===== config.mk =====
export PLATFORM = ihp-sg13g2
export DESIGN_NAME = button_event_ctrl
export DESIGN_NICKNAME = d
export VERILOG_FILES = /design/src/rtl/btn_evt_pkg.sv /design/src/rtl/debounce_tick.sv /design/src/rtl/button_event_ctrl.sv
export SDC_FILE = /design/constraint.sdc
export NUM_CORES = 1
export LEC_CHECK = 0
export ABC_AREA = 1
export BUFFER_PORTS_ARGS = -buffer_cell sg13g2_buf_2
export CAP_MARGIN = 10
export CORE_ASPECT_RATIO = 0.6
export CORE_MARGIN = 20
export CORE_UTILIZATION = 45
export CTS_CLUSTER_DIAMETER = 40
export DETAILED_ROUTE_END_ITERATION = 10
export GPL_ROUTABILITY_DRIVEN = 0
export SETUP_SLACK_MARGIN = 0.05
export SLEW_MARGIN = 20
export SYNTH_ARGS = -nofsm -noshare
export SYNTH_HDL_FRONTEND = slang
export SYNTH_SLANG_ARGS = --single-unit

===== constraint.sdc =====
create_clock -name clk -period 2.9 [get_ports clk]
set_input_delay 0 -clock clk [delete_from_list [all_inputs] [get_ports clk]]
set_output_delay 0 -clock clk [all_outputs]
set_load 0.005 [all_outputs]

===== src/rtl/btn_evt_pkg.sv =====
// btn_evt_pkg: shared widths, event direction constants and event-word helper
// for the push-button event front-end.
// No ports (package).
package btn_evt_pkg;

    localparam int NUM_BTN_MAX = 8;

    function automatic int id_width(input int n);
        return (n > 1) ? $clog2(n) : 1;
    endfunction

    localparam int BTN_ID_W = id_width(NUM_BTN_MAX);
    localparam int EVT_W    = BTN_ID_W + 1;

    localparam logic EVT_PRESS   = 1'b1;
    localparam logic EVT_RELEASE = 1'b0;

    // Event word layout: {id, dir}
    typedef logic [EVT_W-1:0] evt_word_t;

    function automatic evt_word_t pack_evt(input logic [BTN_ID_W-1:0] id, input logic dir);
        return {id, dir};
    endfunction

endpackage


===== src/rtl/debounce_tick.sv =====
// debounce_tick: 8-sample tick-gated debouncer for one button.
// Ports: clk, reset (sync, active-high), tick (sample strobe), button (raw level),
//        debounced (registered debounced level).
module debounce_tick (
    input  logic clk,
    input  logic reset,
    input  logic tick,
    input  logic button,
    output logic debounced
);

    logic [7:0] sreg;
    logic [7:0] sreg_next;

    assign sreg_next = {sreg[6:0], button};

    // The level only changes once eight consecutive samples agree.
    always_ff @(posedge clk) begin
        if (reset) begin
            sreg      <= '0;
            debounced <= 1'b0;
        end else if (tick) begin
            sreg <= sreg_next;
            if (&sreg_next)
                debounced <= 1'b1;
            else if (~|sreg_next)
                debounced <= 1'b0;
        end
    end

endmodule


===== src/rtl/button_event_ctrl.sv =====
// button_event_ctrl: debounces push-buttons, detects press/release edges and
// queues them round-robin into an event FIFO drained by valid/ready.
// Ports: clk, reset (sync, active-high), enable (sample tick runs), buttons (raw),
//        db_state (debounced levels), evt_valid/evt_ready/evt_id/evt_press (event
//        stream), overflow (sticky lost-edge flag), clear_overflow.
module button_event_ctrl
    import btn_evt_pkg::*;
#(
    parameter int NUM_BTN    = 4,
    parameter int TICK_DIV   = 1000,
    parameter int FIFO_DEPTH = 4
) (
    input  logic                       clk,
    input  logic                       reset,
    input  logic                       enable,
    input  logic [NUM_BTN-1:0]         buttons,
    output logic [NUM_BTN-1:0]         db_state,
    output logic                       evt_valid,
    input  logic                       evt_ready,
    output logic [$clog2(NUM_BTN)-1:0] evt_id,
    output logic                       evt_press,
    output logic                       overflow,
    input  logic                       clear_overflow
);

    localparam int ID_W  = $clog2(NUM_BTN);
    localparam int CNT_W = $clog2(TICK_DIV);
    localparam int AW    = $clog2(FIFO_DEPTH);
    localparam int EW    = ID_W + 1;

    logic [CNT_W-1:0]   cnt;
    logic               tick;
    logic [NUM_BTN-1:0] db_prev;
    logic [NUM_BTN-1:0] edges;
    logic [NUM_BTN-1:0] pending;
    logic [NUM_BTN-1:0] pend_dir;
    logic [NUM_BTN-1:0] gmask;
    logic [ID_W-1:0]    last_grant;
    logic [ID_W-1:0]    grant;
    logic               grant_valid;
    logic               ovf_set;
    logic [EW-1:0]      mem [FIFO_DEPTH];
    logic [AW:0]        wptr;
    logic [AW:0]        rptr;
    logic               full;
    logic               pop;
    logic [EW-1:0]      head;

    assign tick = enable && (cnt == CNT_W'(TICK_DIV - 1));

    always_ff @(posedge clk) begin
        if (reset)
            cnt <= '0;
        else if (enable)
            cnt <= tick ? '0 : cnt + 1'b1;
    end

    for (genvar i = 0; i < NUM_BTN; i++) begin : g_db
        debounce_tick u_db (
            .clk       (clk),
            .reset     (reset),
            .tick      (tick),
            .button    (buttons[i]),
            .debounced (db_state[i])
        );
    end

    assign edges = db_state ^ db_prev;

    // Full is taken from the registered pointers, i.e. before this cycle's pop.
    assign full      = (wptr[AW] != rptr[AW]) && (wptr[AW-1:0] == rptr[AW-1:0]);
    assign evt_valid = wptr != rptr;
    assign pop       = evt_valid && evt_ready;

    always_comb begin
        grant_valid = 1'b0;
        grant       = '0;
        if (!full) begin
            for (int k = 1; k <= NUM_BTN; k++) begin
                if (!grant_valid && pending[(int'(last_grant) + k) % NUM_BTN]) begin
                    grant_valid = 1'b1;
                    grant       = ID_W'((int'(last_grant) + k) % NUM_BTN);
                end
            end
        end
    end

    assign gmask   = NUM_BTN'(grant_valid) << grant;
    // A re-edge on the button being granted this cycle is simply re-queued.
    assign ovf_set = |(edges & pending & ~gmask);

    always_ff @(posedge clk) begin
        if (reset) begin
            db_prev    <= '0;
            pending    <= '0;
            pend_dir   <= '0;
            last_grant <= ID_W'(NUM_BTN - 1);
            overflow   <= 1'b0;
        end else begin
            db_prev  <= db_state;
            pending  <= (pending & ~gmask) | edges;
            pend_dir <= (pend_dir & ~edges) | (db_state & edges);
            overflow <= ovf_set | (overflow & ~clear_overflow);
            if (grant_valid)
                last_grant <= grant;
        end
    end

    always_ff @(posedge clk) begin
        if (reset) begin
            wptr <= '0;
            rptr <= '0;
            for (int k = 0; k < FIFO_DEPTH; k++)
                mem[k] <= '0;
        end else begin
            if (grant_valid) begin
                mem[wptr[AW-1:0]] <= {grant, pend_dir[grant]};
                wptr              <= wptr + 1'b1;
            end
            if (pop)
                rptr <= rptr + 1'b1;
        end
    end

    assign head      = mem[rptr[AW-1:0]];
    assign evt_id    = head[ID_W:1];
    assign evt_press = head[0] == EVT_PRESS;

endmodule


==> run metrics, run 1 <==
hold slack=0.0432 ns; Clock Power Share=43.6%; RSZ-0062 raised after global routing=false; Final Skew=0.00503 ns; num ports=18; top achievable clock speed=582 MHz; Synth Instances=465; DR WL/cell=19.8 um; PortBufs=17; Die Ht=137 um; most frequent cells after synthesis=nand2_1 (84), dfrbpq_1 (77), inv_1 (58); Sw Pwr=390 uW; sequential share of power=54.0%; Sink Count=77; path type of the worst setup path=register to register; Synth area leaders=dfrbpq_1 (54%), nand2_1 (8.7%), a21oi_1 (5.3%), nor2_1 (4.6%), inv_1 (4.5%); Post-synth top flop=dfrbpq_1; diode count=0; first-pass GRT wire length=19.0 mm; Worst VDD drop=5050 uV; # Taps=0; fin nets=592; Max-Cap Viols=0; Finish-stage setup viols=0; TritonCTS clock tree=built; Pint=2.29 mW; width of the die=201 um; share of layout cells above drive strength 1=6.85%; failing checks=fanout limit; dpl cells=557; Final HPWL DP=8.81 mm; Pleak=415 nW; row count=24; Clock Latency Late Sink=0.30 ns; post-route DRC violation count=0; post-CTS setup buffers=0; Post-CTS Hold Buffers=7; All-Layer GR Usage=6.12%; Crit. End Element=register; maximum fanout along the worst path=7; CTS H-tree lvls=4; post-cts repair resize count=0; Yosys top cell area share=53.9%; max-fanout violation count=1; DR iter-0 viols=151; vias=3,176; register area share after synthesis=53.9%; Finished Core Util=58.8%; Switching Share=14.5%; die footprint=27,400 um^2; Seq cells post-synth=77; Worst setup SP type=register; Comb power frac=2.4%; period utilization=59.2%; CP Data Arrival Time=1.89 ns; Ys Warns=1; # fillers=790; clk slew on worst S/H paths=0.03 ns; fin. max-slew vios=0; vias in the first global route=3,313; CP required=3.07 ns; Mapped Avg Cell Area=15.0 um^2; largest net degree at the start of global routing=17; initial antenna violation count=0; count leader, synth=nand2_1; post-synth top area cell=dfrbpq_1; clock buffer count from CTS=17; first drt pass iteration count=4; clock root buffer=buf_8; Tmin final=1.72 ns; clk buf depth=2; Slew HR=87.9%; core box area=14,500 um^2; Power Dens Cells=314 nW/um^2; vias per cell=5.44; Area Growth Syn to Fin=22.3%; post-route ant nets=0; Distinct cells, synth=24; post-route setup TNS=0 ns; Remaining Overflow, GRT=0; Fin. Hold Viols=0; initial core utilization=48.1%; Layout Cells excl Fill=584; mapped cell area=6990 um^2; status=finished with violations; Hold WC Path Type=primary input to register; final WL=11.5 mm; Tightest Pin Transition=0.303 ns
## registers in the layout, indices dropped and copies added (netlist names), named ones only
signal / cells
cnt: 10
db_prev: 4
g_db.u_db.debounced: 4
g_db.u_db.sreg: 28
last_grant: 2
mem: 12
overflow: 1
pend_dir: 4
pending: 4
rptr: 3
wptr: 3
## path summary, 6_finish.rpt
kind,slack [ns],cells after the start,to,from
min reg2reg,0.29,2,pend_dir[0],pend_dir[0]
max reg2reg,1.18,11,overflow,last_grant[0]
min,0.04,5,overflow,clear_overflow
max,1.18,11,overflow,last_grant[0]
## routing by layer
layer   wire [um]  share of wire [%]  vias to the layer above  global-route usage, %
Metal2       5270                 46                     1387                   12.9
Metal5          0                  0                        -                      0
Metal4        161                1.4                        0                      0
Metal1          -                  -                     1753                      -
Metal3       6110                 53                       36                   11.7
## layout by cell type (no fill, tap or decap)
master and count:
a21oi_1 41, buf_16 16, o21ai_1 31, a22oi_1 7, inv_1 61, nor2_1 44, and3_1 1, dfrbpq_1 77
nand2_1 84, nor3_1 26, buf_1 17, dlygate4sd3_1 7, buf_8 1, nand2b_1 3, buf_2 17, tiehi 77
nor3_2 2, a21o_1 7, nand4_1 10, nor4_1 9, nor2b_1 9, xor2_1 2, nand2_2 4, xnor2_1 7
nand3b_1 3, nand3_1 21
## kinds of logic after synthesis
kind of cell | after synthesis | synth area share, %
and+or+nand+nor | 216 | 25.7
other | 1 | 0.104
xor gates and xnor gates | 9 | 1.87
AOI/OAI and AO/OA | 86 | 11.7
DFF | 77 | 53.9
buffers and inverters | 76 | 6.67
## critical path: stages (launching register included)
cell	delay, ns
dfrbpq_1	0.24
buf_1	0.17
inv_1	0.14
nand2_1	0.07
a21oi_1	0.09
o21ai_1	0.16
nand3_1	0.29
nand3_1	0.13
nand3_1	0.13
nand2_1	0.06
nor2_1	0.04
nor2b_1	0.07
## power groups by stage
stage	logic, mW	registers (mW)	clock network (mW)
after floorplan	0.0387	1.46	0
after global placement	0.0565	1.46	0
after detailed placement	0.0566	1.46	0
after CTS	0.0627	1.45	1.19
after global routing	0.0724	1.45	1.23
final	0.0635	1.45	1.17
## layout make-up
type / instances / area, um^2 / share of cell area [%]
clock inverter: 3 / 16.3 / 0.191
timing repair buffer: 41 / 392 / 4.58
inverter: 58 / 316 / 3.69
multi-input combinational: 311 / 2750 / 32.1
clock buffer: 17 / 749 / 8.76
sequential: 77 / 3770 / 44.1
tie: 77 / 559 / 6.54
## stage by stage
| step | setup WS (ns) | total power, mW | cell area [um^2] |
|---|---|---|---|
| floorplan | 1.72 | 1.50 | 7540 |
| global placement | 1.25 | 1.52 | 7670 |
| detailed placement | 1.21 | 1.52 | 7670 |
| CTS | 1.20 | 2.71 | 8550 |
| global route | 1.01 | 2.75 | 8550 |
| finish | 1.18 | 2.69 | 8550 |
Power figures use the tool's default switching activity.
==> run 2, diff against run 1 <==
--- a/config.mk
+++ b/config.mk
@@ -5,7 +5,7 @@
 export SDC_FILE = /design/constraint.sdc
 export NUM_CORES = 1
 export LEC_CHECK = 0
-export ABC_AREA = 1
+export ABC_AREA = 0
 export BUFFER_PORTS_ARGS = -buffer_cell sg13g2_buf_2
 export CAP_MARGIN = 10
 export CORE_ASPECT_RATIO = 0.6
==> constraint.sdc (replaced) <==
create_clock -name clk -period 1.65 [get_ports clk]
set_input_delay 0 -clock clk [delete_from_list [all_inputs] [get_ports clk]]
set_output_delay 0 -clock clk [all_outputs]
set_load 0.005 [all_outputs]
==> run metrics, run 2 <==
register area share after synthesis=55.8%; biggest regs=g_db.u_db.sreg (28), mem (12), cnt (10); Post-synth top flop=dfrbpq_1; TritonCTS clock tree=built; core box area=14,300 um^2; Worst setup SP type=register; minimum setup slack among reg-to-reg paths=0.24 ns; Clock Latency Late Sink=0.30 ns; share of layout cells above drive strength 1=7.02%; DR iter-0 viols=143; Most flops, register=g_db.u_db.sreg; CP Cell Sequence=and4_1 > nand4_1 > buf_1 > or3_1 > buf_1 > nand2_1 > a21oi_1; Synth Instances=397; final WL=10.4 mm; worst hold stages=4; post-route DRC violation count=0; Power Dens Cells=552 nW/um^2; Tmin final=1.41 ns; Yosys top cell area share=55.8%; initial antenna violation count=0; Max-Cap Viols=0; # Taps=0; Sink Count=77; vias in the first global route=3,124; critical path's largest stage delay=0.24 ns; path type of the worst setup path=register to register; overall power=4.65 mW; first drt pass iteration count=4; Mapped Avg Cell Area=17.0 um^2; die footprint=26,700 um^2; top achievable clock speed=710 MHz; CP Data Arrival Time=1.58 ns; clk slew on worst S/H paths=0.03 ns; DR WL/cell=19.7 um; largest net degree at the start of global routing=17; first-pass GRT wire length=17.6 mm; Remaining Overflow, GRT=0; RSZ-0062 raised after global routing=false; RR Startpoint=cnt[0]; All-Layer GR Usage=5.67%; Seq cells post-synth=77; most frequent cells after synthesis=nand2_1 (79), dfrbpq_1 (77), a21oi_1 (46); most used cell, CP=buf_1; Slew HR=86.6%; clock root buffer=buf_8; post-synth top area cell=dfrbpq_1; Distinct cells, synth=28; Final Skew=0.00663 ns; clock buffer count from CTS=17; mapped cell area=6760 um^2; count leader, synth=nand2_1; CTS H-tree lvls=4; Finish-stage setup viols=0; num ports=18; Tightest Pin Transition=0.335 ns; fin. max-slew vios=0; Pleak=414 nW; row count=24; max-fanout violation count=1; Synth area leaders=dfrbpq_1 (56%), nand2_1 (8.5%), a21oi_1 (6.2%), nor2_1 (3.0%), xor2_1 (2.8%); r2r worst-path depth=7; Hold Startpoint=evt_ready; commonest non-fill, non-tap cells in the layout=nand2_1 (79), dfrbpq_1 (77), tiehi (77), a21oi_1 (46), buf_1 (31); status=finished with violations; maximum fanout along the worst path=8; failing checks=fanout limit; Area Growth Syn to Fin=24.7%; Die Ht=135 um; Largest register FFs=28; diode count=0; Ys Warns=1; vias=2,904; Final HPWL DP=7.85 mm; # fillers=755; clk buf depth=2; Fin. Hold Viols=0; post-cts repair resize count=0; width of the die=198 um; initial core utilization=47.2%; fin nets=535; Critical-path top delay cell=and4_1; PortBufs=17; period utilization=85.3%; most common cell after layout, fill and taps aside=nand2_1; Critical Path Start=cnt[0]; vias per cell=5.51; Hold WC Path Type=primary input to register; Worst VDD drop=7310 uV; Crit. End Element=register; CP required=1.82 ns; post-route ant nets=0; post-route setup TNS=0 ns
[run 2: critical path: cells and delay by family (launching register included)]
kind,cells,cell delay [ns]
AOI/OAI and AO/OA,1,0.06
DFF,1,0.21
and+or+nand+nor,4,0.72
buffers and inverters,2,0.29
[run 2: worst paths after layout]
path,to
worst max-delay path,g_db[0].u_db.sreg[2]
worst min-delay path,rptr[0]
worst max register to register,g_db[0].u_db.sreg[2]
worst min register to register,mem[1][0]
[run 2: logic make-up after synthesis]
logic type / Yosys count / share of synthesized area [%]
other: 1 / 0.107
buffers and inverters: 35 / 3.54
xor gates and xnor gates: 22 / 4.73
DFF: 77 / 55.8
AOI/OAI and AO/OA: 70 / 9.91
muxes: 7 / 2.77
and+or+nand+nor: 185 / 23.1
[run 2: repair_timing]
action	CTS	global route
hold buffers	7	0
setup buffers	0	2
endpoints found under the hold margin	12	0
endpoints found under the setup margin	0	5
[run 2: where the power goes]
| group | switching, mW | internal, mW | total (mW) |
|---|---|---|---|
| Clock | 0.601 | 1.45 | 2.06 |
| Sequential | 0.00283 | 2.53 | 2.53 |
| Combinational | 0.0451 | 0.0221 | 0.0672 |
| Total | 0.649 | 4.00 | 4.65 |
[run 2: layout make-up]
cell class | instances | area, um^2 | area share (%)
clock buffers | 17 | 749 | 8.89
clock inverters | 3 | 16.3 | 0.194
inverters | 12 | 65.3 | 0.775
multi-input cells | 284 | 2740 | 32.5
flip-flops and latches | 77 | 3770 | 44.8
tie cells | 77 | 559 | 6.63
repair buffers | 57 | 526 | 6.24
[run 2: through the flow]
step	setup WS, ns	area [um^2]	hold WS (ns)	cells	utilization (%)
6_report	0.242	8430	0.0224	527	58.8
5_1_grt	0.150	8430	0.0163	527	58.8
4_1_cts	0.170	8410	0.00796	525	58.7
3_5_place_dp	0.190	7530	0.182	498	52.6
3_3_place_gp	0.215	7530	0.175	498	52.6
2_1_floorplan	0.352	7310	0.106	473	-
[run 2: per-layer routing]
layer   vias up  part of all wire [%]  global-route usage [%]  wire length, um
Metal1     1597                     -                       -                -
Metal2     1261                    49                    12.6             5120
Metal3       42                    50                    10.4             5150
Metal4        4                  0.71                       0               74
Metal5        -                  0.13                       0               13
==> run 3, diff against run 2 <==
--- a/config.mk
+++ b/config.mk
@@ -14,6 +14,7 @@
 export CTS_CLUSTER_DIAMETER = 40
 export DETAILED_ROUTE_END_ITERATION = 10
 export GPL_ROUTABILITY_DRIVEN = 0
+export GPL_TIMING_DRIVEN = 0
 export SETUP_SLACK_MARGIN = 0.05
 export SLEW_MARGIN = 20
 export SYNTH_ARGS = -nofsm -noshare
==> run metrics, run 3 (synthesized netlist as in run 2, its figures left out) <==
Tightest Pin Transition=0.419 ns; fin. max-slew vios=0; Remaining Overflow, GRT=0; pre-CTS WS=-0.194 ns; Max-Cap Viols=0; most common cell after layout, fill and taps aside=nand2_1; diode count=0; Crit. End Element=register; Power Dens Cells=544 nW/um^2; # Taps=0; Final Skew=0.00383 ns; Tmin final=1.48 ns; All-Layer GR Usage=6.54%; final WL=12.1 mm; vias in the first global route=3,148; vias per cell=5.52; Area Growth Syn to Fin=26.9%; clk slew on worst S/H paths=0.03 ns; Slew HR=83.3%; Clock Latency Late Sink=0.30 ns; biggest regs=g_db.u_db.sreg (28), mem (12), cnt (10); commonest non-fill, non-tap cells in the layout=nand2_1 (79), tiehi (77), dfrbpq_1 (75), a21oi_1 (46), nor2_1 (28); CP Cell Sequence=and4_2 > buf_8 > nand4_1 > buf_4 > or3_1 > buf_2 > buf_4 > buf_2 > buf_4 > nand2_1 > a21oi_1; DR WL/cell=22.5 um; Pleak=405 nW; period utilization=89.7%; TritonCTS clock tree=built; Largest register FFs=28; vias=2,964; first-pass GRT wire length=19.5 mm; register area=3780 um^2; first drt pass iteration count=4; clock root buffer=buf_8; die footprint=26,700 um^2; CP Data Arrival Time=1.65 ns; Die Ht=135 um; post-route setup TNS=0 ns; fin nets=545; path type of the worst setup path=register to register; WP buf/inv=6; share of layout cells above drive strength 1=10.1%; Critical-path top delay cell=and4_2; initial antenna violation count=0; largest net degree at the start of global routing=17; Final HPWL DP=9.30 mm; top achievable clock speed=676 MHz; max-fanout violation count=1; CTS H-tree lvls=4; Fin. Hold Viols=0; area of the multi-input gates=2740 um^2; CP required=1.82 ns; clk buf depth=2; DR iter-0 viols=148; Worst VDD drop=13,300 uV; Worst setup SP type=register; initial core utilization=47.2%; Finish-stage setup viols=0; maximum fanout along the worst path=8; post-route setup slack=0.170 ns; critical path's largest stage delay=0.23 ns; clock buffer count from CTS=17; Top Usage Layer GRT=Metal2; status=finished with violations; PortBufs=16; most used cell, CP=buf_4; Hold WC Path Type=primary input to register; Metal3 Track Usage GR=11.6%; row count=24; Sink Count=77; post-route DRC violation count=0; RSZ-0062 raised after global routing=false; num ports=18; width of the die=198 um; core box area=14,300 um^2; failing checks=fanout limit; Most flops, register=g_db.u_db.sreg; Crit path max-delay family=buffers and inverters; GR Metal2 Demand/Resource=14.9%; # fillers=770; minimum setup slack among reg-to-reg paths=0.17 ns; Metal4 GRT Util=0%; post-route ant nets=0
==> run 3: changes by cell type in the layout (fill, tap and decap cells not counted), sizes merged <==
cell,previous run,this run
buf,67,77
==> run 3: where the power goes <==
part | switching (mW) | internal (mW)
Sequential | 0.00274 | 2.53
Combinational | 0.0503 | 0.0233
Clock | 0.606 | 1.45
Total | 0.659 | 4.01
==> run 3: final timing paths <==
kind	depth (start not counted)	startpoint	end
min reg2reg	2	mem[1][0]	mem[1][0]
max	11	cnt[2]	g_db[1].u_db.sreg[6]
max reg2reg	11	cnt[2]	g_db[1].u_db.sreg[6]
min	3	reset	mem[1][2]
==> run 3: worst min-delay path, cell delays in order <==
cell     delay (ns)
buf_1          0.11
nor2b_1        0.06
mux2_1         0.11
==> run 3: metrics by stage <==
| stage | util [%] | cells | total power, mW | hold WS [ns] | cell area, um^2 |
|---|---|---|---|---|---|
| after floorplan | - | 473 | 2.59 | 0.106 | 7310 |
| after CTS | 59.3 | 535 | 4.70 | 0.0101 | 8490 |
| after global routing | 59.9 | 537 | 4.79 | 0.0380 | 8580 |
| after global placement | 52.0 | 489 | 2.61 | 0.189 | 7450 |
| after detailed placement | 52.9 | 506 | 2.61 | 0.191 | 7580 |
| final | 59.9 | 537 | 4.66 | 0.0211 | 8580 |
==> run 3: routing by layer <==
metal | wire [um] | part of all wire [%]
Metal5 | 0 | 0
Metal4 | 219 | 1.8
Metal3 | 6050 | 50
Metal2 | 5800 | 48
==> run 3: cell type report <==
type | instances | area share (%)
Buffer | 23 | 2.24
Clock buffer | 17 | 8.74
Clock inverter | 3 | 0.190
Inverter | 12 | 0.762
Multi-Input combinational cell | 284 | 31.9
Sequential cell | 77 | 44.0
Tie cell | 77 | 6.52
Timing Repair Buffer | 44 | 5.58
==> run 3: what timing repair did <==
| action | CTS | global route |
|---|---|---|
| resized for setup | 5 | 16 |
| setup buffers | 2 | 2 |
| pin swaps | 2 | 4 |
| hold buffers | 7 | 0 |
| setup endpoints to repair | 32 | 38 |
| hold endpoints to repair | 11 | 0 |
